This run uses the ASAP7 PDK with modified .lib files. The gates' delay, capacitance and power values were changed, so the results differ from those of the original ASAP7. The other PDK files (.lef, .gds, wire RC) are unchanged.

===== src/rtl/fetch_unit_if.sv =====
// Fetch-stage bus: redirect inputs from execute, instruction-memory port and
// the fetched-instruction outputs toward decode.
interface fetch_unit_if;
    logic        redirect_valid;
    logic [1:0]  pcsrc;
    logic [25:0] jaddr;
    logic [31:0] jr_addr;
    logic [15:0] br_imm;
    logic [31:0] br_npc;
    logic        halt;
    logic        stall;
    logic        ihit;
    logic [31:0] imemload;
    logic        imemREN;
    logic [31:0] imemaddr;
    logic        instr_valid;
    logic [31:0] instr_out;
    logic [31:0] npc_out;

    modport master (
        input  redirect_valid, pcsrc, jaddr, jr_addr, br_imm, br_npc,
               halt, stall, ihit, imemload,
        output imemREN, imemaddr, instr_valid, instr_out, npc_out
    );

    modport slave (
        output redirect_valid, pcsrc, jaddr, jr_addr, br_imm, br_npc,
               halt, stall, ihit, imemload,
        input  imemREN, imemaddr, instr_valid, instr_out, npc_out
    );
endinterface


===== src/rtl/fetch_unit.sv =====
// Instruction fetch stage: sequential PC, redirects from execute, drops an
// in-flight memory response after a redirect, and a sticky halt.
module fetch_unit #(
    parameter logic [31:0] PC_INIT = 32'h0000_0000
) (
    input  logic CLK,
    input  logic nRST,
    fetch_unit_if.master bus
);
    typedef enum logic [1:0] {FETCH, DROP, HALT} state_t;

    localparam logic [1:0] ADD4_DIAOSI   = 2'd0;
    localparam logic [1:0] JUMP_DIAOSI   = 2'd1;
    localparam logic [1:0] JR_DIAOSI     = 2'd2;
    localparam logic [1:0] BRANCH_DIAOSI = 2'd3;

    state_t      state_q, state_d;
    logic [31:0] pc_q, pc_d;
    logic [31:0] req_addr_q, req_addr_d;
    logic        instr_valid_q, instr_valid_d;
    logic [31:0] instr_out_q, instr_out_d;
    logic [31:0] npc_out_q, npc_out_d;

    logic        ren;
    logic        redirect;
    logic [31:0] target;
    logic [31:0] br_off;

    assign redirect = bus.redirect_valid && (bus.pcsrc != ADD4_DIAOSI);
    assign br_off   = {{14{bus.br_imm[15]}}, bus.br_imm, 2'b00};

    always_comb begin
        target = pc_q;
        case (bus.pcsrc)
            JUMP_DIAOSI:   target = {bus.br_npc[31:28], bus.jaddr, 2'b00};
            JR_DIAOSI:     target = bus.jr_addr & 32'hFFFF_FFFC;
            BRANCH_DIAOSI: target = bus.br_npc + br_off;
            default:       target = pc_q;
        endcase
    end

    // Gated by nRST so no request escapes while the block is held in reset.
    always_comb begin
        ren = 1'b0;
        if (nRST) begin
            case (state_q)
                FETCH:   ren = !(instr_valid_q && bus.stall);
                DROP:    ren = 1'b1;
                default: ren = 1'b0;
            endcase
        end
    end

    always_comb begin
        state_d       = state_q;
        pc_d          = pc_q;
        req_addr_d    = req_addr_q;
        instr_valid_d = instr_valid_q;
        instr_out_d   = instr_out_q;
        npc_out_d     = npc_out_q;

        if (!bus.stall) begin
            instr_valid_d = 1'b0;
        end

        if (bus.halt) begin
            state_d       = HALT;
            instr_valid_d = 1'b0;
        end else begin
            case (state_q)
                FETCH: begin
                    if (redirect) begin
                        pc_d          = target;
                        instr_valid_d = 1'b0;
                        // Outstanding read must be drained before the new PC is issued.
                        if (ren && !bus.ihit) begin
                            req_addr_d = pc_q;
                            state_d    = DROP;
                        end
                    end else if (ren && bus.ihit) begin
                        instr_out_d   = bus.imemload;
                        npc_out_d     = pc_q + 32'd4;
                        instr_valid_d = 1'b1;
                        pc_d          = pc_q + 32'd4;
                    end
                end
                DROP: begin
                    if (redirect) begin
                        pc_d          = target;
                        instr_valid_d = 1'b0;
                    end
                    if (bus.ihit) begin
                        state_d = FETCH;
                    end
                end
                HALT: begin
                    instr_valid_d = 1'b0;
                end
                default: begin
                    state_d = FETCH;
                end
            endcase
        end
    end

    always_ff @(posedge CLK or negedge nRST) begin
        if (!nRST) begin
            state_q       <= FETCH;
            pc_q          <= PC_INIT;
            req_addr_q    <= 32'd0;
            instr_valid_q <= 1'b0;
            instr_out_q   <= 32'd0;
            npc_out_q     <= 32'd0;
        end else begin
            state_q       <= state_d;
            pc_q          <= pc_d;
            req_addr_q    <= req_addr_d;
            instr_valid_q <= instr_valid_d;
            instr_out_q   <= instr_out_d;
            npc_out_q     <= npc_out_d;
        end
    end

    assign bus.imemREN     = ren;
    assign bus.imemaddr    = (state_q == DROP) ? req_addr_q : pc_q;
    assign bus.instr_valid = instr_valid_q;
    assign bus.instr_out   = instr_out_q;
    assign bus.npc_out     = npc_out_q;
endmodule


===== src/flat_wrapper.sv =====
// flat-port wrapper written by rule: the top's interface ports become plain ports
module fetch_unit_flat 
#(
    parameter logic [31:0] PC_INIT = 32'h0000_0000
)
  (CLK, nRST, bus_redirect_valid, bus_pcsrc, bus_jaddr, bus_jr_addr, bus_br_imm, bus_br_npc, bus_halt, bus_stall, bus_ihit, bus_imemload, bus_imemREN, bus_imemaddr, bus_instr_valid, bus_instr_out, bus_npc_out);
  fetch_unit_if bus_i ();
  input  logic CLK;
  input  logic nRST;
  input wire logic [$bits(bus_i.redirect_valid)-1:0] bus_redirect_valid;
  input wire logic [$bits(bus_i.pcsrc)-1:0] bus_pcsrc;
  input wire logic [$bits(bus_i.jaddr)-1:0] bus_jaddr;
  input wire logic [$bits(bus_i.jr_addr)-1:0] bus_jr_addr;
  input wire logic [$bits(bus_i.br_imm)-1:0] bus_br_imm;
  input wire logic [$bits(bus_i.br_npc)-1:0] bus_br_npc;
  input wire logic [$bits(bus_i.halt)-1:0] bus_halt;
  input wire logic [$bits(bus_i.stall)-1:0] bus_stall;
  input wire logic [$bits(bus_i.ihit)-1:0] bus_ihit;
  input wire logic [$bits(bus_i.imemload)-1:0] bus_imemload;
  output wire logic [$bits(bus_i.imemREN)-1:0] bus_imemREN;
  output wire logic [$bits(bus_i.imemaddr)-1:0] bus_imemaddr;
  output wire logic [$bits(bus_i.instr_valid)-1:0] bus_instr_valid;
  output wire logic [$bits(bus_i.instr_out)-1:0] bus_instr_out;
  output wire logic [$bits(bus_i.npc_out)-1:0] bus_npc_out;
  assign bus_i.redirect_valid = bus_redirect_valid;
  assign bus_i.pcsrc = bus_pcsrc;
  assign bus_i.jaddr = bus_jaddr;
  assign bus_i.jr_addr = bus_jr_addr;
  assign bus_i.br_imm = bus_br_imm;
  assign bus_i.br_npc = bus_br_npc;
  assign bus_i.halt = bus_halt;
  assign bus_i.stall = bus_stall;
  assign bus_i.ihit = bus_ihit;
  assign bus_i.imemload = bus_imemload;
  assign bus_imemREN = bus_i.imemREN;
  assign bus_imemaddr = bus_i.imemaddr;
  assign bus_instr_valid = bus_i.instr_valid;
  assign bus_instr_out = bus_i.instr_out;
  assign bus_npc_out = bus_i.npc_out;
  fetch_unit #(.PC_INIT(PC_INIT)) u_core (.CLK(CLK), .nRST(nRST), .bus(bus_i));
endmodule

===== config.mk =====
export PLATFORM = asap7
export DESIGN_NAME = fetch_unit_flat
export DESIGN_NICKNAME = d
export VERILOG_FILES = /design/src/rtl/fetch_unit_if.sv /design/src/rtl/fetch_unit.sv /design/src/flat_wrapper.sv
export SDC_FILE = /design/constraint.sdc
export NUM_CORES = 1
export LEC_CHECK = 0
export ABC_AREA = 1
export BC_NLDM_LIB_FILES = /design/modified/asap7sc7p5t_AO_RVT_FF_nldm_211120.lib /design/modified/asap7sc7p5t_INVBUF_RVT_FF_nldm_220122.lib /design/modified/asap7sc7p5t_OA_RVT_FF_nldm_211120.lib /design/modified/asap7sc7p5t_SIMPLE_RVT_FF_nldm_211120.lib /design/modified/asap7sc7p5t_SEQ_RVT_FF_nldm_220123.lib
export BUFFER_PORTS_ARGS = -buffer_cell BUFx2_ASAP7_75t_R
export CAP_MARGIN = 25
export CORE_AREA = 1.2 1.2 15.6 26.5
export CORNER = BC
export CTS_CLUSTER_SIZE = 40
export DETAILED_ROUTE_END_ITERATION = 12
export DIE_AREA = 0 0 16.8 27.7
export PLACE_DENSITY = 0.68
export SYNTH_ARGS = -nofsm -noshare
export SYNTH_HDL_FRONTEND = slang
export SYNTH_SLANG_ARGS = --single-unit

===== constraint.sdc =====
# times in ps, capacitances in fF
create_clock -name CLK -period 330 [get_ports CLK]
set_input_delay 0 -clock CLK [delete_from_list [all_inputs] [get_ports CLK]]
set_output_delay 0 -clock CLK [all_outputs]
set_load 10 [all_outputs]

===== asap7_excerpts/config.mk =====
# Excerpt of asap7/config.mk
# A value set with ?= is a default, which the design's own settings replace.
export DONT_USE_CELLS          = *x1p*_ASAP7* *xp*_ASAP7*
export DONT_USE_CELLS          += SDF* ICG*
export PLACE_DENSITY ?= 0.60
export MIN_ROUTING_LAYER       ?= M2
export MIN_CLK_ROUTING_LAYER   ?= M4
export MAX_ROUTING_LAYER       ?= M7

===== asap7_excerpts/tech.lef =====
# Excerpt of asap7/lef/asap7_tech_1x_201209.lef
LAYER M1
  TYPE ROUTING ;
  DIRECTION VERTICAL ;
  PITCH 0.036 ;
  WIDTH 0.018 ;
END M1
LAYER M2
  TYPE ROUTING ;
  DIRECTION HORIZONTAL ;
  WIDTH 0.018 ;
  PITCH 0.045 0.036 ;
END M2
LAYER M3
  TYPE ROUTING ;
  DIRECTION VERTICAL ;
  PITCH 0.036 ;
  WIDTH 0.018 ;
END M3
LAYER M4
  TYPE ROUTING ;
  DIRECTION HORIZONTAL ;
  PITCH 0.048 ;
  WIDTH 0.024 ;
END M4
LAYER M5
  TYPE ROUTING ;
  DIRECTION VERTICAL ;
  PITCH 0.048 ;
  WIDTH 0.024 ;
END M5
LAYER M6
  TYPE ROUTING ;
  DIRECTION HORIZONTAL ;
  PITCH 0.064 ;
  WIDTH 0.032 ;
END M6
LAYER M7
  TYPE ROUTING ;
  DIRECTION VERTICAL ;
  PITCH 0.064 ;
  WIDTH 0.032 ;
  TYPE ROUTING ;
  DIRECTION VERTICAL ;
END M7
# Excerpt of asap7/lef/asap7sc7p5t_28_R_1x_220121a.lef
SITE asap7sc7p5t
  CLASS CORE ;
  SIZE 0.054 BY 0.270 ;
END asap7sc7p5t

===== asap7_excerpts/setRC.tcl =====
# Excerpt of asap7/setRC.tcl
# kohm/um and fF/um, for estimates until the routed wires are extracted.
set_layer_rc -layer M2 -resistance 4.62311E-02 -capacitance 1.84542E-01
set_layer_rc -layer M3 -resistance 3.63251E-02 -capacitance 1.53955E-01
set_layer_rc -layer M4 -resistance 2.03083E-02 -capacitance 1.89434E-01
set_layer_rc -layer M5 -resistance 1.93005E-02 -capacitance 1.71593E-01
set_layer_rc -layer M6 -resistance 1.18619E-02 -capacitance 1.76146E-01
set_layer_rc -layer M7 -resistance 1.25311E-02 -capacitance 1.47030E-01
set_wire_rc -signal -resistance 3.23151E-02 -capacitance 1.73323E-01
set_wire_rc -clock -resistance 5.13971E-02 -capacitance 1.44549E-01

===== asap7_excerpts/modified/cells.lib =====
/* modified .lib: these are not the original PDK's values */
/* Excerpt of the modified library that the flow read. It holds, for a selection of cell families,
   the type with the most total area after synthesis of run 1. It also covers part of the worst
   setup path after synthesis of run 1. Delay tables are given for some arcs of that path, cut to
   the rows and columns near its slews and loads. Further tables are examples, with their first few
   index points only. Units and nominal conditions, the same in each file, are given once. Other
   cells, attributes and tables are omitted. */
/* /design/modified/asap7sc7p5t_AO_RVT_FF_nldm_211120.lib (modified) */
library (asap7sc7p5t_AO_RVT_FF_nldm_211120) {
  delay_model : table_lookup;
  capacitive_load_unit (1,ff);
  leakage_power_unit : "1pW";
  time_unit : "1ps";
  voltage_unit : "1V";
  nom_voltage : 0.77;
  lu_table_template (delay_template_7x7_x1) {
    variable_1 : input_net_transition;
    variable_2 : total_output_net_capacitance;
  }
  power_lut_template (power_template_7x7_x1) {
    variable_1 : input_transition_time;
    variable_2 : total_output_net_capacitance;
  }
  cell (AO21x1_ASAP7_75t_R) {
    area : 0.08748;
    leakage_power () {
      value : 37.7269;
    }
    pin (Y) {
      direction : output;
      function : "(A1 * A2) + (B)";
      max_capacitance : 46.08;
      timing () {
        related_pin : "A1";
        timing_sense : positive_unate;
        timing_type : combinational;
        cell_rise (delay_template_7x7_x1) {
          index_1 ("5, 10, 20");
          index_2 ("0.72, 1.44");
          values ( \
            "13.413, 15.8874", \
            "14.3681, 16.8465", \
            "15.9493, 18.4731" \
          );
        }
      }
      internal_power () {
        related_pin : "B";
        when : "(!A1 * !A2)";
        rise_power (power_template_7x7_x1) {
          index_1 ("5, 10");
          index_2 ("0.72, 1.44");
          values ( \
            "0.137019, 0.143465", \
            "0.13044, 0.135744" \
          );
        }
      }
    }
    pin (A1) {
      direction : input;
      capacitance : 0.663409;
      rise_capacitance : 0.663409;
      fall_capacitance : 0.654409;
    }
    pin (A2) {
      direction : input;
      capacitance : 0.678565;
      rise_capacitance : 0.678565;
      fall_capacitance : 0.678381;
    }
    pin (B) {
      direction : input;
      capacitance : 0.678875;
      rise_capacitance : 0.670695;
      fall_capacitance : 0.678875;
    }
  }
}
/* /design/modified/asap7sc7p5t_INVBUF_RVT_FF_nldm_220122.lib (modified) */
library (asap7sc7p5t_INVBUF_RVT_FF_nldm_211120) {
  lu_table_template (delay_template_7x7_x1) {
    variable_1 : input_net_transition;
    variable_2 : total_output_net_capacitance;
  }
  cell (BUFx2_ASAP7_75t_R) {
    area : 0.0729;
    leakage_power () {
      value : 40.0102;
    }
    pin (Y) {
      direction : output;
      function : "A";
      max_capacitance : 92.16;
      timing () {
        related_pin : "A";
        timing_sense : positive_unate;
        timing_type : combinational;
        cell_rise (delay_template_7x7_x1) {
          index_1 ("10, 20");
          index_2 ("2.88, 5.76");
          values ( \
            "18.0165, 22.4483", \
            "20.9522, 25.3729" \
          );
        }
      }
    }
    pin (A) {
      direction : input;
      capacitance : 0.467404;
      rise_capacitance : 0.467404;
      fall_capacitance : 0.467132;
    }
  }
  cell (BUFx3_ASAP7_75t_R) {
    area : 0.08748;
    pin (Y) {
      direction : output;
      function : "A";
      max_capacitance : 92.16;
      timing () {
        related_pin : "A";
        timing_sense : positive_unate;
        timing_type : combinational;
        cell_rise (delay_template_7x7_x1) {
          index_1 ("20, 40");
          index_2 ("5.76, 11.52");
          values ( \
            "22.026, 27.7112", \
            "25.9853, 31.7703" \
          );
        }
      }
    }
    pin (A) {
      direction : input;
      capacitance : 0.561746;
      rise_capacitance : 0.561626;
      fall_capacitance : 0.561746;
    }
  }
  cell (INVx1_ASAP7_75t_R) {
    area : 0.04374;
    leakage_power () {
      value : 22.8313;
    }
    pin (Y) {
      direction : output;
      function : "!A";
      max_capacitance : 46.08;
    }
    pin (A) {
      direction : input;
      capacitance : 0.758925;
      rise_capacitance : 0.758883;
      fall_capacitance : 0.758925;
    }
  }
  cell (INVx2_ASAP7_75t_R) {
    area : 0.05832;
    pin (Y) {
      direction : output;
      function : "!A";
      max_capacitance : 92.16;
      timing () {
        related_pin : "A";
        timing_sense : negative_unate;
        timing_type : combinational;
        cell_fall (delay_template_7x7_x1) {
          index_1 ("10, 20");
          index_2 ("5.76, 11.52, 23.04");
          values ( \
            "18.52, 29.7044, 51.7774", \
            "23.4907, 34.8771, 57.0419" \
          );
        }
      }
    }
    pin (A) {
      direction : input;
      capacitance : 1.4657;
      rise_capacitance : 1.46463;
      fall_capacitance : 1.4657;
    }
  }
}
/* /design/modified/asap7sc7p5t_OA_RVT_FF_nldm_211120.lib (modified) */
library (asap7sc7p5t_OA_RVT_FF_nldm_211120) {
  lu_table_template (delay_template_7x7_x1) {
    variable_1 : input_net_transition;
    variable_2 : total_output_net_capacitance;
  }
  cell (OAI21x1_ASAP7_75t_R) {
    area : 0.11664;
    leakage_power () {
      value : 55.8605;
    }
    pin (Y) {
      direction : output;
      function : "(!A1 * !A2) + (!B)";
      max_capacitance : 46.08;
      timing () {
        related_pin : "A1";
        timing_sense : negative_unate;
        timing_type : combinational;
        cell_rise (delay_template_7x7_x1) {
          index_1 ("5, 10, 20, 40");
          index_2 ("0.72, 1.44, 2.88");
          values ( \
            "7.09041, 8.87224, 12.3197", \
            "8.49045, 10.2443, 13.7023", \
            "10.827, 12.9963, 16.7005", \
            "14.0041, 16.8258, 21.5801" \
          );
        }
      }
    }
    pin (A1) {
      direction : input;
      capacitance : 1.37552;
      rise_capacitance : 1.37552;
      fall_capacitance : 1.35966;
    }
    pin (A2) {
      direction : input;
      capacitance : 1.1976;
      rise_capacitance : 1.19615;
      fall_capacitance : 1.1976;
    }
    pin (B) {
      direction : input;
      capacitance : 1.53057;
      rise_capacitance : 1.52988;
      fall_capacitance : 1.53057;
    }
  }
}
/* /design/modified/asap7sc7p5t_SIMPLE_RVT_FF_nldm_211120.lib (modified) */
library (asap7sc7p5t_SIMPLE_RVT_FF_nldm_250407) {
  lu_table_template (delay_template_7x7) {
    variable_1 : input_net_transition;
    variable_2 : total_output_net_capacitance;
  }
  power_lut_template (power_template_7x7) {
    variable_1 : input_transition_time;
    variable_2 : total_output_net_capacitance;
  }
  cell (AND3x1_ASAP7_75t_R) {
    area : 0.08748;
    cell_leakage_power : 27.7274;
    leakage_power () {
      value : 27.7274;
    }
    pin (Y) {
      direction : output;
      function : "(A * B * C)";
      max_capacitance : 46.08;
      timing () {
        related_pin : "A";
        timing_sense : positive_unate;
        timing_type : combinational;
        cell_rise (delay_template_7x7) {
          index_1 ("5, 10, 20");
          index_2 ("0.72, 1.44, 2.88");
          values ( \
            "20.043, 23.3005, 28.8629", \
            "21.6409, 24.8803, 30.434", \
            "24.8082, 28.0646, 33.6359" \
          );
        }
      }
    }
    pin (A) {
      direction : input;
      capacitance : 0.692521;
      rise_capacitance : 0.691567;
      fall_capacitance : 0.692521;
    }
    pin (B) {
      direction : input;
      capacitance : 0.649194;
      rise_capacitance : 0.649194;
      fall_capacitance : 0.637353;
    }
    pin (C) {
      direction : input;
      capacitance : 0.684142;
      rise_capacitance : 0.684142;
      fall_capacitance : 0.671487;
    }
  }
  cell (FAx1_ASAP7_75t_R) {
    area : 0.20412;
    cell_leakage_power : 98.8924;
    leakage_power () {
      value : 98.8924;
    }
    pin (CON) {
      direction : output;
      function : "(!A * !B) + (!A * !CI) + (!B * !CI)";
      max_capacitance : 46.08;
      timing () {
        related_pin : "A";
        timing_sense : negative_unate;
        timing_type : combinational;
        cell_rise (delay_template_7x7) {
          index_1 ("5, 10");
          index_2 ("0.72, 1.44");
          values ( \
            "16.4339, 20.8564", \
            "18.0185, 22.4558" \
          );
        }
      }
    }
    pin (SN) {
      direction : output;
      function : "(A * B * !CI) + (A * !B * CI) + (!A * B * CI) + (!A * !B * !CI)";
      max_capacitance : 46.08;
    }
    pin (A) {
      direction : input;
      capacitance : 2.32934;
      rise_capacitance : 2.32934;
      fall_capacitance : 2.3272;
    }
    pin (B) {
      direction : input;
      capacitance : 2.55586;
      rise_capacitance : 2.55213;
      fall_capacitance : 2.55586;
    }
    pin (CI) {
      direction : input;
      capacitance : 1.88247;
      rise_capacitance : 1.87991;
      fall_capacitance : 1.88247;
    }
  }
  cell (NAND2x1_ASAP7_75t_R) {
    area : 0.08748;
    cell_leakage_power : 43.8137;
    leakage_power () {
      value : 43.8137;
    }
    pin (Y) {
      direction : output;
      function : "(!A) + (!B)";
      max_capacitance : 46.08;
      timing () {
        related_pin : "B";
        timing_sense : negative_unate;
        timing_type : combinational;
        cell_fall (delay_template_7x7) {
          index_1 ("5, 10, 20");
          index_2 ("1.44, 2.88");
          values ( \
            "6.47745, 9.37545", \
            "7.88591, 10.8451", \
            "9.7595, 13.5473" \
          );
        }
      }
    }
    pin (A) {
      direction : input;
      capacitance : 1.03582;
      rise_capacitance : 1.03582;
      fall_capacitance : 1.0035;
    }
    pin (B) {
      direction : input;
      capacitance : 1.03733;
      rise_capacitance : 1.03578;
      fall_capacitance : 1.03733;
    }
  }
  cell (NOR2x1_ASAP7_75t_R) {
    area : 0.08748;
    cell_leakage_power : 20.6428;
    leakage_power () {
      value : 20.6428;
    }
    pin (Y) {
      direction : output;
      function : "(!A * !B)";
      max_capacitance : 46.08;
      timing () {
        related_pin : "A";
        timing_sense : negative_unate;
        timing_type : combinational;
        cell_rise (delay_template_7x7) {
          index_1 ("5, 10");
          index_2 ("0.72, 1.44");
          values ( \
            "7.68816, 9.82867", \
            "9.06912, 11.278" \
          );
        }
      }
      internal_power () {
        related_pin : "B";
        rise_power (power_template_7x7) {
          index_1 ("5, 10, 20");
          index_2 ("0.72, 1.44");
          values ( \
            "0.745955, 0.763194", \
            "0.726788, 0.741084", \
            "0.723401, 0.730655" \
          );
        }
      }
    }
    pin (A) {
      direction : input;
      capacitance : 0.99139;
      rise_capacitance : 0.958003;
      fall_capacitance : 0.99139;
    }
    pin (B) {
      direction : input;
      capacitance : 1.00481;
      rise_capacitance : 1.00481;
      fall_capacitance : 1.00303;
    }
  }
  cell (OR2x2_ASAP7_75t_R) {
    area : 0.08748;
    cell_leakage_power : 45.9236;
    leakage_power () {
      value : 45.9236;
    }
    pin (Y) {
      direction : output;
      function : "(A) + (B)";
      max_capacitance : 92.16;
      timing () {
        related_pin : "A";
        timing_sense : positive_unate;
        timing_type : combinational;
        cell_rise (delay_template_7x7) {
          index_1 ("5, 10");
          index_2 ("1.44, 2.88");
          values ( \
            "17.9975, 20.9651", \
            "19.9639, 22.9239" \
          );
        }
      }
    }
    pin (A) {
      direction : input;
      capacitance : 0.539672;
      rise_capacitance : 0.52782;
      fall_capacitance : 0.539672;
    }
    pin (B) {
      direction : input;
      capacitance : 0.537719;
      rise_capacitance : 0.537719;
      fall_capacitance : 0.537183;
    }
  }
  cell (TIEHIx1_ASAP7_75t_R) {
    area : 0.04374;
    cell_leakage_power : 0.691877;
    leakage_power () {
      value : 0.691877;
    }
    pin (H) {
      direction : output;
      function : "1";
    }
  }
  cell (XOR2x2_ASAP7_75t_R) {
    area : 0.16038;
    cell_leakage_power : 140.371;
    leakage_power () {
      value : 140.371;
    }
    pin (Y) {
      direction : output;
      function : "(A * !B) + (!A * B)";
      max_capacitance : 92.16;
      timing () {
        related_pin : "A";
        timing_sense : non_unate;
        timing_type : combinational;
        cell_rise (delay_template_7x7) {
          index_1 ("5, 10, 20");
          index_2 ("1.44, 2.88");
          values ( \
            "29.1039, 32.3611", \
            "30.9526, 34.2151", \
            "34.1678, 37.433" \
          );
        }
      }
    }
    pin (A) {
      direction : input;
      capacitance : 0.985868;
      rise_capacitance : 0.909532;
      fall_capacitance : 0.985868;
    }
    pin (B) {
      direction : input;
      capacitance : 1.07092;
      rise_capacitance : 1.07092;
      fall_capacitance : 1.06445;
    }
  }
}
/* /design/modified/asap7sc7p5t_SEQ_RVT_FF_nldm_220123.lib (modified) */
library (asap7sc7p5t_SEQ_RVT_FF_nldm_220123) {
  lu_table_template (delay_template_7x7) {
    variable_1 : input_net_transition;
    variable_2 : total_output_net_capacitance;
  }
  power_lut_template (passive_power_template_7x1) {
    variable_1 : input_transition_time;
  }
  cell (DFFASRHQNx1_ASAP7_75t_R) {
    area : 0.37908;
    leakage_power () {
      value : 146.817;
    }
    pin (QN) {
      direction : output;
      function : "IQN";
      max_capacitance : 46.08;
      timing () {
        related_pin : "CLK";
        timing_sense : non_unate;
        timing_type : rising_edge;
        cell_rise (delay_template_7x7) {
          index_1 ("5, 10");
          index_2 ("1.44, 2.88, 5.76");
          values ( \
            "42.9043, 49.0837, 59.3424", \
            "44.5211, 50.7034, 60.96" \
          );
        }
      }
    }
    pin (CLK) {
      direction : input;
      capacitance : 0.39749;
      rise_capacitance : 0.39749;
      fall_capacitance : 0.397337;
      internal_power () {
        when : "(!D * !RESETN * !SETN * !QN)";
        rise_power (passive_power_template_7x1) {
          index_1 ("5, 10");
          values ( \
            "0.31443, 0.30988" \
          );
        }
      }
    }
    pin (D) {
      direction : input;
      capacitance : 0.492509;
      rise_capacitance : 0.492509;
      fall_capacitance : 0.490204;
    }
    pin (RESETN) {
      direction : input;
      capacitance : 0.634298;
      rise_capacitance : 0.634298;
      fall_capacitance : 0.632239;
    }
    pin (SETN) {
      direction : input;
      capacitance : 0.919923;
      rise_capacitance : 0.918067;
      fall_capacitance : 0.919923;
    }
    ff (IQN,IQNN) {
      clear : "!SETN";
      clocked_on : "CLK";
      next_state : "!D";
      preset : "!RESETN";
    }
  }
}

(results with the modified .lib)
Yosys cells after proc, flatten, opt, wreduce, memory -nomap -nowiden
Cells that the tools add are included.
W data, S select, Z words.
Operators by class
  add/subtract/negate cells: 2
  eq/ne operators: 11
  multiplexer cells: 19
  bitwise gates (word level): 2
  reductions and logical operators: 13
Operators with widths (count)
  $mux W32: 4
  $pmux W32 S3: 1
  $pmux W32 S2: 1
  $add A32 B3 Y32 const B: 1
  $add A32 B32 Y32: 1
  $reduce_and A4 Y1: 4
  $mux W2: 4
  $eq A2 B2 Y1 const B: 3
  $mux W1: 6
  $ne A3 B2 Y1 const B: 2
  $pmux W2 S3: 1
  $eq A2 B1 Y1 const B: 2
  $logic_and A1 B1 Y1: 4
  $reduce_bool A2 Y1: 2
  $ne A3 B1 Y1 const B: 1
  $ne A3 B3 Y1 const B: 1
  $pmux W1 S3: 1
  $logic_not A1 Y1: 2
  $logic_not A2 Y1: 1
  $ne A2 B1 Y1 const B: 1
  $ne A2 B2 Y1 const B: 1
  $not A1 Y1: 2
  $pmux W1 S2: 1
Word-level totals
  flip-flop bits (word level): 131
  bits of input ports: 146
  output and inout bits: 98
  word-level logic and storage cells: 53

Longest topological paths before layout
Gate-level depths: netlist of run 1.
  word-level depth: 9
  mapped depth: 14
  gate-level depth less buffers: 14

Worst setup path before layout of run 1
No wires, ideal clock.
  kind: reg-to-reg
  start point: register u_core.instr_valid_q, in the netlist u_core.bus.instr_valid
  end point: register u_core.pc_q[26]
  library setup time: 15.9 ps
  arrival time: 254.3 ps
  required time: 314.1 ps
  setup slack: 59.9 ps
  cell stages (with the launch flop): 12
  buffers on the path: 3
  period minus slack after synthesis: 270.1 ps
  cells stage by stage: DFFASRHQNx1 > INVx2 > NAND2x1 > OA21x2 > AND3x1 > BUFx2 > NAND2x1 > OAI21x1 > BUFx3 > BUFx4f > OAI21x1 > OAI21x1
Between the ends
  word-level cells in the longest chain between the ends: 7
RTL lines
  start, declared: RTL line fetch_unit.sv:20  | logic instr_valid_q, instr_valid_d;
  start signal, assigned: RTL line fetch_unit.sv:118  | instr_valid_q <= instr_valid_d;
  $logic_and A1 B1 Y1: RTL line fetch_unit.sv:47  | FETCH: ren = !(instr_valid_q && bus.stall);
  $logic_not A1 Y1: RTL line fetch_unit.sv:47
  $pmux W1 S2: RTL line fetch_unit.sv:46  | case (state_q)
  $mux W1: RTL line fetch_unit.sv:45  | if (nRST) begin
  $logic_and A1 B1 Y1: RTL line fetch_unit.sv:80  | end else if (ren && bus.ihit) begin
  $ne A3 B1 Y1 (no source line)
  $reduce_and A4 Y1 (no source line)
  end signal, assigned: RTL line fetch_unit.sv:116  | pc_q <= pc_d;
  end, declared: RTL line fetch_unit.sv:18  | logic [31:0] pc_q, pc_d;
No other way between the ends.
A chain may end at the register's enable or synchronous reset.

Final worst setup path of run 1
  start point: register u_core.state_q[1]
  end point: output bus_imemaddr[22]
Between the ends
  word-level cells in the longest chain between the ends: 2
RTL lines
  start, declared: RTL line fetch_unit.sv:17  | state_t state_q, state_d;
  start signal, assigned: RTL line fetch_unit.sv:115  | state_q <= state_d;
  $eq A2 B1 Y1: RTL line fetch_unit.sv:125  | assign bus.imemaddr = (state_q == DROP) ? req_addr_q : pc_q;
  $mux W32: RTL line fetch_unit.sv:125
  end, declared: RTL line flat_wrapper.sv:21  | output wire logic [$bits(bus_i.imemaddr)-1:0] bus_imemaddr;
No other way between the ends.

Cells and area after synthesis of run 1, for the excerpt's cell types
Cells by type
  DFFASRHQNx1: count 131, area of all instances 49.659 um^2
  NOR2x1: count 170, area of all instances 14.872 um^2
  AO21x1: count 165, area of all instances 14.434 um^2
  NAND2x1: count 146, area of all instances 12.772 um^2
  OAI21x1: count 102, area of all instances 11.897 um^2
  XOR2x2: count 59, area of all instances 9.462 um^2
  INVx1: count 170, area of all instances 7.436 um^2
  BUFx2: count 65, area of all instances 4.738 um^2
  AND3x1: count 49, area of all instances 4.287 um^2
  BUFx3: count 11, area of all instances 0.962 um^2
  INVx2: count 9, area of all instances 0.525 um^2
  OR2x2: count 5, area of all instances 0.437 um^2
  FAx1: count 1, area of all instances 0.204 um^2
  TIEHIx1: count 1, area of all instances 0.044 um^2
  other types (29): count 224, area of all instances 28.825 um^2
  all cells: count 1308, area of all instances 160.555 um^2

Cell delays on the worst setup path before layout of run 1
No wires, ideal clock.
Launch
  kind: reg-to-reg
  clock arrival at the launching flip-flop: 0.0 ps
Arc by arc
  DFFASRHQNx1: pins CLK->QN, edge in and out rise->rise, slew at the input 0.0 ps, fanout 1, output load 1.46 fF, arc delay 41.4 ps
  INVx2: pins A->Y, edge in and out rise->fall, slew at the input 19.7 ps, fanout 2, output load 11.04 fF, arc delay 33.8 ps
  NAND2x1: pins B->Y, edge in and out fall->rise, slew at the input 49.5 ps, fanout 2, output load 1.73 fF, arc delay 19.3 ps
  OA21x2: pins A1->Y, edge in and out rise->rise, slew at the input 22.3 ps, fanout 3, output load 1.98 fF, arc delay 20.0 ps
  AND3x1: pins A->Y, edge in and out rise->rise, slew at the input 9.9 ps, fanout 1, output load 0.47 fF, arc delay 20.5 ps
  BUFx2: pins A->Y, edge in and out rise->rise, slew at the input 10.2 ps, fanout 7, output load 4.79 fF, arc delay 21.0 ps
  NAND2x1: pins B->Y, edge in and out rise->fall, slew at the input 18.6 ps, fanout 2, output load 2.18 fF, arc delay 11.4 ps
  OAI21x1: pins A2->Y, edge in and out fall->rise, slew at the input 15.5 ps, fanout 4, output load 3.29 fF, arc delay 15.6 ps
  BUFx3: pins A->Y, edge in and out rise->rise, slew at the input 24.9 ps, fanout 10, output load 7.63 fF, arc delay 24.9 ps
  BUFx4f: pins A->Y, edge in and out rise->rise, slew at the input 20.1 ps, fanout 10, output load 13.53 fF, arc delay 26.2 ps
  OAI21x1: pins B->Y, edge in and out rise->fall, slew at the input 25.3 ps, fanout 1, output load 1.36 fF, arc delay 11.4 ps
  OAI21x1: pins A1->Y, edge in and out fall->rise, slew at the input 13.8 ps, fanout 1, output load 0.49 fF, arc delay 8.8 ps
End of the path
  arrival time: 254.3 ps
  required time: 314.1 ps
  setup slack: 59.9 ps

(results with the modified .lib)
==> results.md, run 1 <==
- Count of pins over their slew limit: 0
- Post-Syn Area: 161 µm²
- Relative slew slack: 36.7%
- Total grt overflow: 0
- CTS tree: built
- Worst-path fanout max: 65
- DR WL/cell: 2.03 µm
- Top sig layer: M5
- Critical path launch point type: register
- Nets@finish: 2013
- Die area: 465 µm²
- Critical-path top delay cell: DFFASRHQNx1
- Core box area: 359 µm²
- Vias: 13400
- CP endpoint kind: output port
- Sequential area share after synthesis: 30.9%
- Final period util: 97.2%
- First-pass GRT wire length: 6.60 mm
- Max-cap viol count: 0
- Pre-CTS setup slack: 37.8 ps
- Wl on M2: 1.45 mm
- Fmax: 3120 MHz
- P per Cell Area: 10600 nW/µm²
- M3 WL: 2.20 mm
- Synth Flop Type: DFFASRHQNx1
- Crit path time final: 321 ps
- DIE HEIGHT: 27.7 µm
- DRT Wirelength: 4.20 mm
- RSZ-0062 raised after global routing: false
- Largest net degree at the start of global routing: 105
- Commonest non-fill, non-tap cells in the layout: BUFx2 (464), INVx1 (170), NOR2x1 (169), AO21x1 (165), NAND2x1 (145)
- Final hold slack: 1.07 ps
- Syn-to-layout area delta: 30.6%
- Site row count: 93
- CTS clk-pin slew, worst paths: 10 ps
- DP Area: 185 µm²
- Status: finished, final reports clean
- Antenna-violating nets left: 0
- Drt drc: 0
- Endpoints failing setup: 0
- First-pass DRT Iterations: 4
- # diodes: 0
- Die width: 16.8 µm
- Clk buf depth: 2
- Clock skew: 5.13 ps
- Final setup margin: 9.37 ps
- Vias per cell: 6.47
- M4 WL: 404 µm
- Worst-skew pair later-pin latency: 60 ps
- Hold Fails Final Rpt: 0
- CTS sink count: 131
- Worst Tran Pin Value: 202 ps
- CP arrival: 321 ps
- Setup_tns: 0 ps
- Commonest non-fill, non-tap cell in the layout: BUFx2
- Pwr Total: 2.22 mW
- Synth async-reset ratio: 100%
- Layout cell share with drive strength beyond 1: 37.4%
- Distinct cells, synth: 43
- Slowest Stage Delay on Critical Path: 56 ps
- Synth Register Bits: 131
- HP Class: in -> reg
- Yosys Warn Count: 1
- Root Driver: BUFx8
- Placer Congestion: 0.584
- VDD IR max: 5280 µV
- Iteration-0 DRC count of the detailed router: 313
- GRT Util Overall: 11.0%
- Ports: 244
- Critical path class: reg -> out
- CP cell instances: INVx2 > NOR2x2 > BUFx4 > NOR2x1 > AO21x1 > BUFx2
- Vias in the first global route: 12700
- Port buffer count: 241
- Leak: 70.5 nW
- Initial core utilization: 44.7%
- Crit path required time: 330 ps
- Syn Area/Cell: 0.123 µm²
- DP HPWL: 3.25 mm
- Total CTS buffers: 17
- H-tree depth: 4
- Post-Synthesis Cells: 1308
- Final Instance Area: 210 µm²
synth_stat cells (all sizes together) (3+ instances only):
library cell	number	area (µm²)
XNOR2	24	3.85
INV	181	8.11
OAI21	102	11.9
BUF	85	7.04
OAI22	3	0.437
AND4	6	0.612
NOR2	177	15.9
AND3	49	4.29
AOI21	50	5.83
AO21	167	14.6
OA21	35	3.57
AOI22	4	0.583
AOI211	4	0.700
OA211	4	0.467
XOR2	60	9.64
NAND2	152	13.6
DFFASRHQN	131	49.7
AND2	18	1.63
OR2	5	0.437
AO221	12	1.75
AO22	17	2.23
NAND3	12	2.06
state kept, by name, indices dropped and copies added, names as in the netlist:
signal / count
u_core.bus.instr_out: 32
u_core.state_q: 2
u_core.req_addr_q: 32
u_core.bus.instr_valid: 1
u_core.pc_q: 32
u_core.bus.npc_out: 32
worst max-delay path: cells and delay by family (launching register included):
family / cells / cell delay (ps)
AO/OA/AOI/OAI: 1 / 24
buffers and inverters: 3 / 109
AND/OR/NAND/NOR: 2 / 34
flip-flops: 1 / 56
metrics by stage:
stage / utilization (%) / instances
after floorplan: - / 1438
after global placement: 51.5 / 1810
final: 58.3 / 2065
after global routing: 58.3 / 2065
after detailed placement: 51.5 / 1810
after CTS: 58.3 / 2064
area by class of cell:
class / count / area (µm²)
Fill cell: 1994 / 150
Multi-Input combinational cell: 910 / 95.8
Sequential cell: 131 / 49.7
Timing Repair Buffer: 494 / 36.7
Inverter: 181 / 8.11
Clock buffer: 26 / 7.71
Tie cell: 131 / 5.73
Tap cell: 186 / 5.42
Clock inverter: 6 / 0.496
logic make-up (layout without fill, tap and decap cells):
| family | count (synthesis) | in the layout | share of synthesized area (%) |
|---|---|---|---|
| buffers and inverters | 266 | 707 | 9.44 |
| XOR/XNOR | 84 | 84 | 8.40 |
| adder cells (fa/ha/maj) | 1 | 1 | 0.127 |
| flip-flops | 131 | 131 | 30.9 |
| AND/OR/NAND/NOR | 422 | 422 | 24.4 |
| other | 1 | 131 | 0.0272 |
| AO/OA/AOI/OAI | 403 | 403 | 26.7 |
final timing paths:
| check | startpoint | end | slack, ps | cells past startpoint |
|---|---|---|---|---|
| hold reg to reg | u_core.pc_q[11]$_DFFE_PN0P_ | u_core.pc_q[11]$_DFFE_PN0P_ | 53 | 1 |
| min in group asynchronous | nRST | u_core.bus.npc_out[1]$_DFFE_PN0P_ | 3 | 5 |
| hold / removal | bus_jr_addr[29] | u_core.pc_q[29]$_DFFE_PN0P_ | 1 | 6 |
| max in group asynchronous | nRST | u_core.bus.npc_out[5]$_DFFE_PN0P_ | 256 | 6 |
| setup reg to reg | u_core.state_q[0]$_DFFE_PN0P_ | u_core.pc_q[15]$_DFFE_PN0P_ | 29 | 10 |
| setup / recovery | u_core.state_q[1]$_DFFE_PN0P_ | bus_imemaddr[22] | 9 | 6 |
report_power, final:
| group | switching [mW] | total, mW | internal [mW] |
|---|---|---|---|
| combinational | 0.325 | 0.617 | 0.292 |
| sequential | 0.0199 | 0.386 | 0.366 |
| clock | 0.260 | 1.22 | 0.960 |
| total | 0.605 | 2.22 | 1.62 |
metal layers:
metal,up-vias,GRT usage [%]
M5,0,2.91
M3,823,24.5
M4,102,2.52
M1,5192,-
M6,0,0
M2,7238,23.3
M7,-,0
what timing repair did:
item	4_1_cts	5_1_grt
setup buffers	0	0
hold endpoints to repair	197	1
hold buffers	222	1
endpoints found under the setup margin	0	9
resized for setup	0	1
No activity file was read; power rests on OpenSTA's default activity.
==> inputs of run 2 (changes only) <==
CORE_AREA = 1.2 1.2 17.5 29.9   (was 1.2 1.2 15.6 26.5)
DIE_AREA = 0 0 18.7 31.1   (was 0 0 16.8 27.7)
PLACE_DENSITY = unset   (was 0.68)
(results with the modified .lib)
==> run 2 against run 1 <==
  * Die area up 25%
  * Sequential cell count unchanged
  * Design area up 1.7%
  * Clock skew up 2.2 ps
  * Final cell count up 2.5%
  * Worst setup slack better by 8.7 ps
  * Worst hold slack better by 0.11 ps
  * Global-route usage down 2.0 points
  * Register-to-register slack better by 9 ps
  * Sequential power about the same
==> results.md, run 2 (synthesis results as in run 1) <==
- CP endpoint kind: output port
- Area of the multi-input gates: 95.8 µm² (unchanged)
- Clock skew: 7.36 ps (+2.23 ps)
- DIE HEIGHT: 31.1 µm (+12%)
- Crit path required time: 330 ps (about the same)
- Die width: 18.7 µm (+11%)
- Total CTS buffers: 17 (unchanged)
- Fmax: 3210 MHz (+2.8%)
- Worst-path fanout max: 65 (unchanged)
- Relative slew slack: 52.5% (+16 points)
- Post-CTS setup buffers: 0 (unchanged)
- Total grt overflow: 0 (unchanged)
- HP Class: in -> async
- DR WL/cell: 2.05 µm (+0.82%)
- Root Driver: BUFx8
- Crit path depth: 6 (unchanged)
- CP arrival: 312 ps (-9 ps)
- Worst-skew pair later-pin latency: 62 ps (+2 ps)
- Antenna-violating nets left: 0 (unchanged)
- Commonest non-fill, non-tap cells in the layout: BUFx2 (491), INVx1 (170), NOR2x1 (169), AO21x1 (165), NAND2x1 (145)
- Endpoints failing setup: 0 (unchanged)
- First-pass DRT Iterations: 4 (unchanged)
- Slowest Stage Delay on Critical Path: 56 ps (about the same)
- Layout cell share with drive strength beyond 1: 38.2% (+0.89 points)
- Drt drc: 0 (unchanged)
- Crit path time final: 312 ps (-8.74 ps)
- CTS sink count: 131 (unchanged)
- Vias: 13300 (-0.31%)
- Max-cap viol count: 0 (unchanged)
- First-pass GRT wire length: 6.71 mm (+1.7%)
- Leak: 71.8 nW (+1.8%)
- GRT Util Overall: 9.04% (-2.0 points)
- Ports: 244 (unchanged)
- Vias per cell: 6.29 (-2.7%)
- M3 GRT Util: 19.1% (-5.4 points)
- Routing usage on M4: 2.87% (+0.35 points)
- Reg2reg path depth: 12 (+2)
- Status: finished, final reports clean
- CTS clk-pin slew, worst paths: 9 ps (about the same)
- Setup_tns: 0 ps (unchanged)
- Nets@finish: 2040 (+1.3%)
- DP HPWL: 3.43 mm (+5.5%)
- Site row count: 105 (+13%)
- Final period util: 94.5% (-2.6 points)
- Placed insts: 1834 (+1.3%)
- Sequential cell area: 49.7 µm² (unchanged)
- Count of pins over their slew limit: 0 (unchanged)
- Pwr Total: 2.34 mW (+5.3%)
- VDD IR max: 7140 µV (+35%)
- CTS tree: built
- Vias in the first global route: 12600 (-0.79%)
- M2 Use GR: 19.8% (-3.5 points)
- Commonest non-fill, non-tap cell in the layout: BUFx2
- Iteration-0 DRC count of the detailed router: 255 (-19%)
- P per Cell Area: 11000 nW/µm² (+3.5%)
- Syn-to-layout area delta: 32.8%
- H-tree depth: 4 (unchanged)
- Clk buf depth: 2 (unchanged)
- Die area: 582 µm² (+25%)
- Crit path buffers/inverters: 3 (unchanged)
- DRT Wirelength: 4.34 mm (+3.3%)
- Final setup margin: 18.1 ps (+8.74 ps)
- Largest net degree at the start of global routing: 108 (+2.9%)
- Cell family with most CP delay: buffers and inverters
- Port buffer count: 241 (unchanged)
- Final core utilization: 46.3% (-12 points)
- Pre-CTS setup slack: 45.7 ps (+7.82 ps)
- Worst Tran Pin Value: 152 ps (-50.4 ps)
- Core box area: 461 µm² (+28%)
- Fill cells: 2369 (+19%)
- Initial core utilization: 34.8% (-9.8 points)
- CP cell instances: INVx2 > NOR2x2 > BUFx4 > NOR2x1 > AO21x1 > BUFx2
- Placer Congestion: 0.561 (-3.9%)
- # diodes: 0 (unchanged)
- Hold Fails Final Rpt: 0 (unchanged)
- Critical path launch point type: register
- Critical-path top delay cell: BUFx4
- Critical path class: reg -> out
- Final non-filler cell total: 2116 (+2.5%)
- RSZ-0062 raised after global routing: false
- GRT busiest layer: M2
[run 2: cell count changes in the layout (fill, tap and decap cells not counted), sizes merged]
| cell | previous run | this run |
|---|---|---|
| BUF | 520 | 551 |
| INV | 187 | 183 |
[run 2: routing by layer]
| metal | wire length [µm] | vias to the layer above |
|---|---|---|
| M7 | 0 | - |
| M6 | 0 | 0 |
| M5 | 105 | 0 |
| M4 | 449 | 86 |
| M3 | 2200 | 694 |
| M2 | 1590 | 7288 |
| M1 | - | 5246 |
[run 2: where the power goes]
part           switching [mW]  leakage, nW  internal [mW]  total [mW]
combinational           0.327         57.0          0.297       0.625
sequential             0.0197         10.7          0.366       0.386
clock                   0.251         4.10           1.08        1.33
[run 2: final timing paths]
check,from,to,slack (ps)
max,u_core.state_q[1]$_DFFE_PN0P_,bus_imemaddr[24],18
min,nRST,u_core.req_addr_q[30]$_DFFE_PN0P_,1
max reg2reg,u_core.pc_q[3]$_DFFE_PN0P_,u_core.pc_q[29]$_DFFE_PN0P_,38
min reg2reg,u_core.pc_q[11]$_DFFE_PN0P_,u_core.pc_q[11]$_DFFE_PN0P_,51
max in group asynchronous,nRST,u_core.bus.instr_out[27]$_DFFE_PN0P_,276
min in group CLK,bus_br_npc[22],u_core.pc_q[22]$_DFFE_PN0P_,4
[run 2: through the flow]
| step | cell area (µm²) | hold slack, ps |
|---|---|---|
| floorplan | 166 | -17.9 |
| global placement | 186 | 5.02 |
| detailed placement | 186 | 4.91 |
| CTS | 213 | 0.0673 |
| global route | 213 | 2.21 |
| finish | 213 | 1.17 |
[run 2: what timing repair did]
action / in CTS / in global routing
gates resized for setup: 0 / 1
hold buffers: 250 / 0
setup endpoints to repair: 0 / 10
endpoints found under the hold margin: 109 / 0
[run 2: cell type report]
type,instances,area share [%]
tie,131,2.69
tap,210,2.87
sequential,131,23.3
multi-input combinational,910,44.9
inverter,181,3.80
clock buffer,30,4.09
clock inverter,2,0.0684
timing repair buffer,521,18.3
[run 2: worst register-to-register path, delay by kind of cell, from the launching register on]
| kind | cells | stage delay (ps) |
|---|---|---|
| flip-flops | 1 | 62 |
| AND/OR/NAND/NOR | 10 | 190 |
| AO/OA/AOI/OAI | 2 | 20 |
==> inputs of run 3 (changes only) <==
MAX_ROUTING_LAYER = M5   (was unset)
(results with the modified .lib)
==> run 3 against run 2 <==
  * Worst hold slack better by 1.7 ps
  * Non-clock buffer count down 7
  * Core utilization down 0.21 points
  * Critical path depth unchanged
  * Combinational power about the same
  * Design area down 0.46%
  * Clock skew up 1.2 ps
  * Power down 3.2%
  * Register-to-register slack worse by 3 ps
  * Clock power down 5%
  * Critical path type unchanged
==> results.md, run 3 (synthesis results as in run 1) <==
- Die width: 18.7 µm (unchanged)
- Nets@finish: 2033 (-0.34%)
- RSZ-0062 raised after global routing: false
- First-pass GRT wire length: 6.61 mm (-1.6%)
- Final period util: 95.4% (+0.86 points)
- Worst-skew pair later-pin latency: 63 ps (about the same)
- Total grt overflow: 0 (unchanged)
- Worst-path fanout max: 65 (unchanged)
- P per Cell Area: 10700 nW/µm² (-2.8%)
- Drt drc: 0 (unchanged)
- M4 WL: 365 µm (-19%)
- Slowest Stage Delay on Critical Path: 58 ps (+3 ps)
- Root Driver: BUFx8
- Final Instance Area: 212 µm² (-0.46%)
- Critical path launch point type: register
- GRT Util Overall: 11.7% (+2.6 points)
- Status: finished, final reports clean
- DR WL/cell: 2.06 µm (+0.24%)
- VDD IR max: 7840 µV (+9.8%)
- Count of pins over their slew limit: 0 (unchanged)
- Max-cap viol count: 0 (unchanged)
- Layout cell share with drive strength beyond 1: 38.0% (-0.23 points)
- Reg2reg path depth: 10 (-2)
- Ports: 244 (unchanged)
- CTS sink count: 131 (unchanged)
- H-tree depth: 4 (unchanged)
- Leak: 71.4 nW (-0.54%)
- Crit path required time: 330 ps (about the same)
- Antenna-violating nets left: 0 (unchanged)
- Final setup margin: 15.3 ps (-2.84 ps)
- Syn-to-layout area delta: 32.2%
- Wl on M2: 1.66 mm (+4.5%)
- CP arrival: 315 ps (+3 ps)
- Vias: 13300 (-0.14%)
- Clock skew: 8.59 ps (+1.23 ps)
- Worst Tran Pin Value: 199 ps (+46.9 ps)
- Endpoints failing setup: 0 (unchanged)
- Pwr Total: 2.27 mW (-3.2%)
- Commonest non-fill, non-tap cells in the layout: BUFx2 (483), INVx1 (170), NOR2x1 (169), AO21x1 (165), NAND2x1 (145)
- Relative slew slack: 37.8% (-15 points)
- HP Class: in -> async
- Initial core utilization: 34.8% (unchanged)
- CP endpoint kind: output port
- CP cell instances: INVx2 > NOR2x2 > BUFx4 > NOR2x1 > AO21x1 > BUFx2
- Total CTS buffers: 17 (unchanged)
- Largest net degree at the start of global routing: 110 (+1.9%)
- DIE HEIGHT: 31.1 µm (unchanged)
- Fmax: 3180 MHz (-0.90%)
- Site row count: 105 (unchanged)
- CTS clk-pin slew, worst paths: 10 ps (about the same)
- Hold Fails Final Rpt: 0 (unchanged)
- CTS tree: built
- Crit path time final: 315 ps (+2.84 ps)
- Commonest non-fill, non-tap cell in the layout: BUFx2
- DP Area: 186 µm² (unchanged)
- Critical path class: reg -> out
- Vias in the first global route: 12400 (-1.7%)
- DRT Wirelength: 4.34 mm (about the same)
- DP HPWL: 3.42 mm (-0.25%)
- Placer Congestion: 0.612 (+9.0%)
- Pre-CTS setup slack: 45.5 ps (-0.174 ps)
- Port buffer count: 241 (unchanged)
- Clk buf depth: 2 (unchanged)
- Critical-path top delay cell: BUFx4
- Core box area: 461 µm² (unchanged)
- Setup_tns: 0 ps (unchanged)
- Vias per cell: 6.30 (+0.19%)
- # diodes: 0 (unchanged)
- Top sig layer: M5
- Iteration-0 DRC count of the detailed router: 288 (+13%)
- First-pass DRT Iterations: 4 (unchanged)
- M3 WL: 2.20 mm (-0.14%)
- Die area: 582 µm² (unchanged)
[run 3: path summary, 6_finish.rpt]
check | startpoint | to | slack [ps]
max in group asynchronous | nRST | u_core.bus.npc_out[2]$_DFFE_PN0P_ | 262
worst max-delay path | u_core.state_q[1]$_DFFE_PN0P_ | bus_imemaddr[22] | 15
worst max register to register | u_core.state_q[0]$_DFFE_PN0P_ | u_core.pc_q[15]$_DFFE_PN0P_ | 35
worst min-delay path | nRST | u_core.pc_q[25]$_DFFE_PN0P_ | 3
min in group CLK | bus_br_npc[9] | u_core.pc_q[9]$_DFFE_PN0P_ | 4
worst min register to register | u_core.pc_q[11]$_DFFE_PN0P_ | u_core.pc_q[11]$_DFFE_PN0P_ | 51
[run 3: what timing repair did]
item                       4_1_cts  5_1_grt
setup buffers                    0        0
gates resized for setup          0        1
hold endpoints to repair        88        0
hold buffers                   243        0
setup endpoints to repair        0        9
[run 3: report_power, final]
group          internal (mW)  switching (mW)  leakage [nW]
registers              0.366          0.0197          10.7
clock network           1.01           0.248          3.87
logic                  0.296           0.327          56.8
[run 3: area by class of cell]
| cell class | count | area (µm²) |
|---|---|---|
| timing repair buffer | 514 | 38.5 |
| inverter | 181 | 8.11 |
| tap | 210 | 6.12 |
| clock buffer | 28 | 8.14 |
| tie | 131 | 5.73 |
| clock inverter | 4 | 0.277 |
| fill | 2345 | 248 |
| multi-input combinational | 910 | 95.8 |
| sequential | 131 | 49.7 |
[run 3: critical path: cells and delay by family, from the launching register on]
family          cells  cell delay, ps
simple gates        2              35
flops               1              55
buf+inv             3             111
compound gates      1              23
[run 3: through the flow]
step	util [%]	instances	hold slack [ps]
2_1_floorplan	-	1438	-17.9
3_3_place_gp	40.4	1834	3.96
3_5_place_dp	40.4	1834	3.75
4_1_cts	46.1	2109	0.650
5_1_grt	46.1	2109	2.46
6_report	46.1	2109	2.85
[run 3: routing by layer]
metal	GRT usage, %	vias to the layer above
M1	-	5232
M2	20.2	7283
M3	19.1	696
M4	1.88	84
M5	2.27	0
M6	-	0
M7	-	-
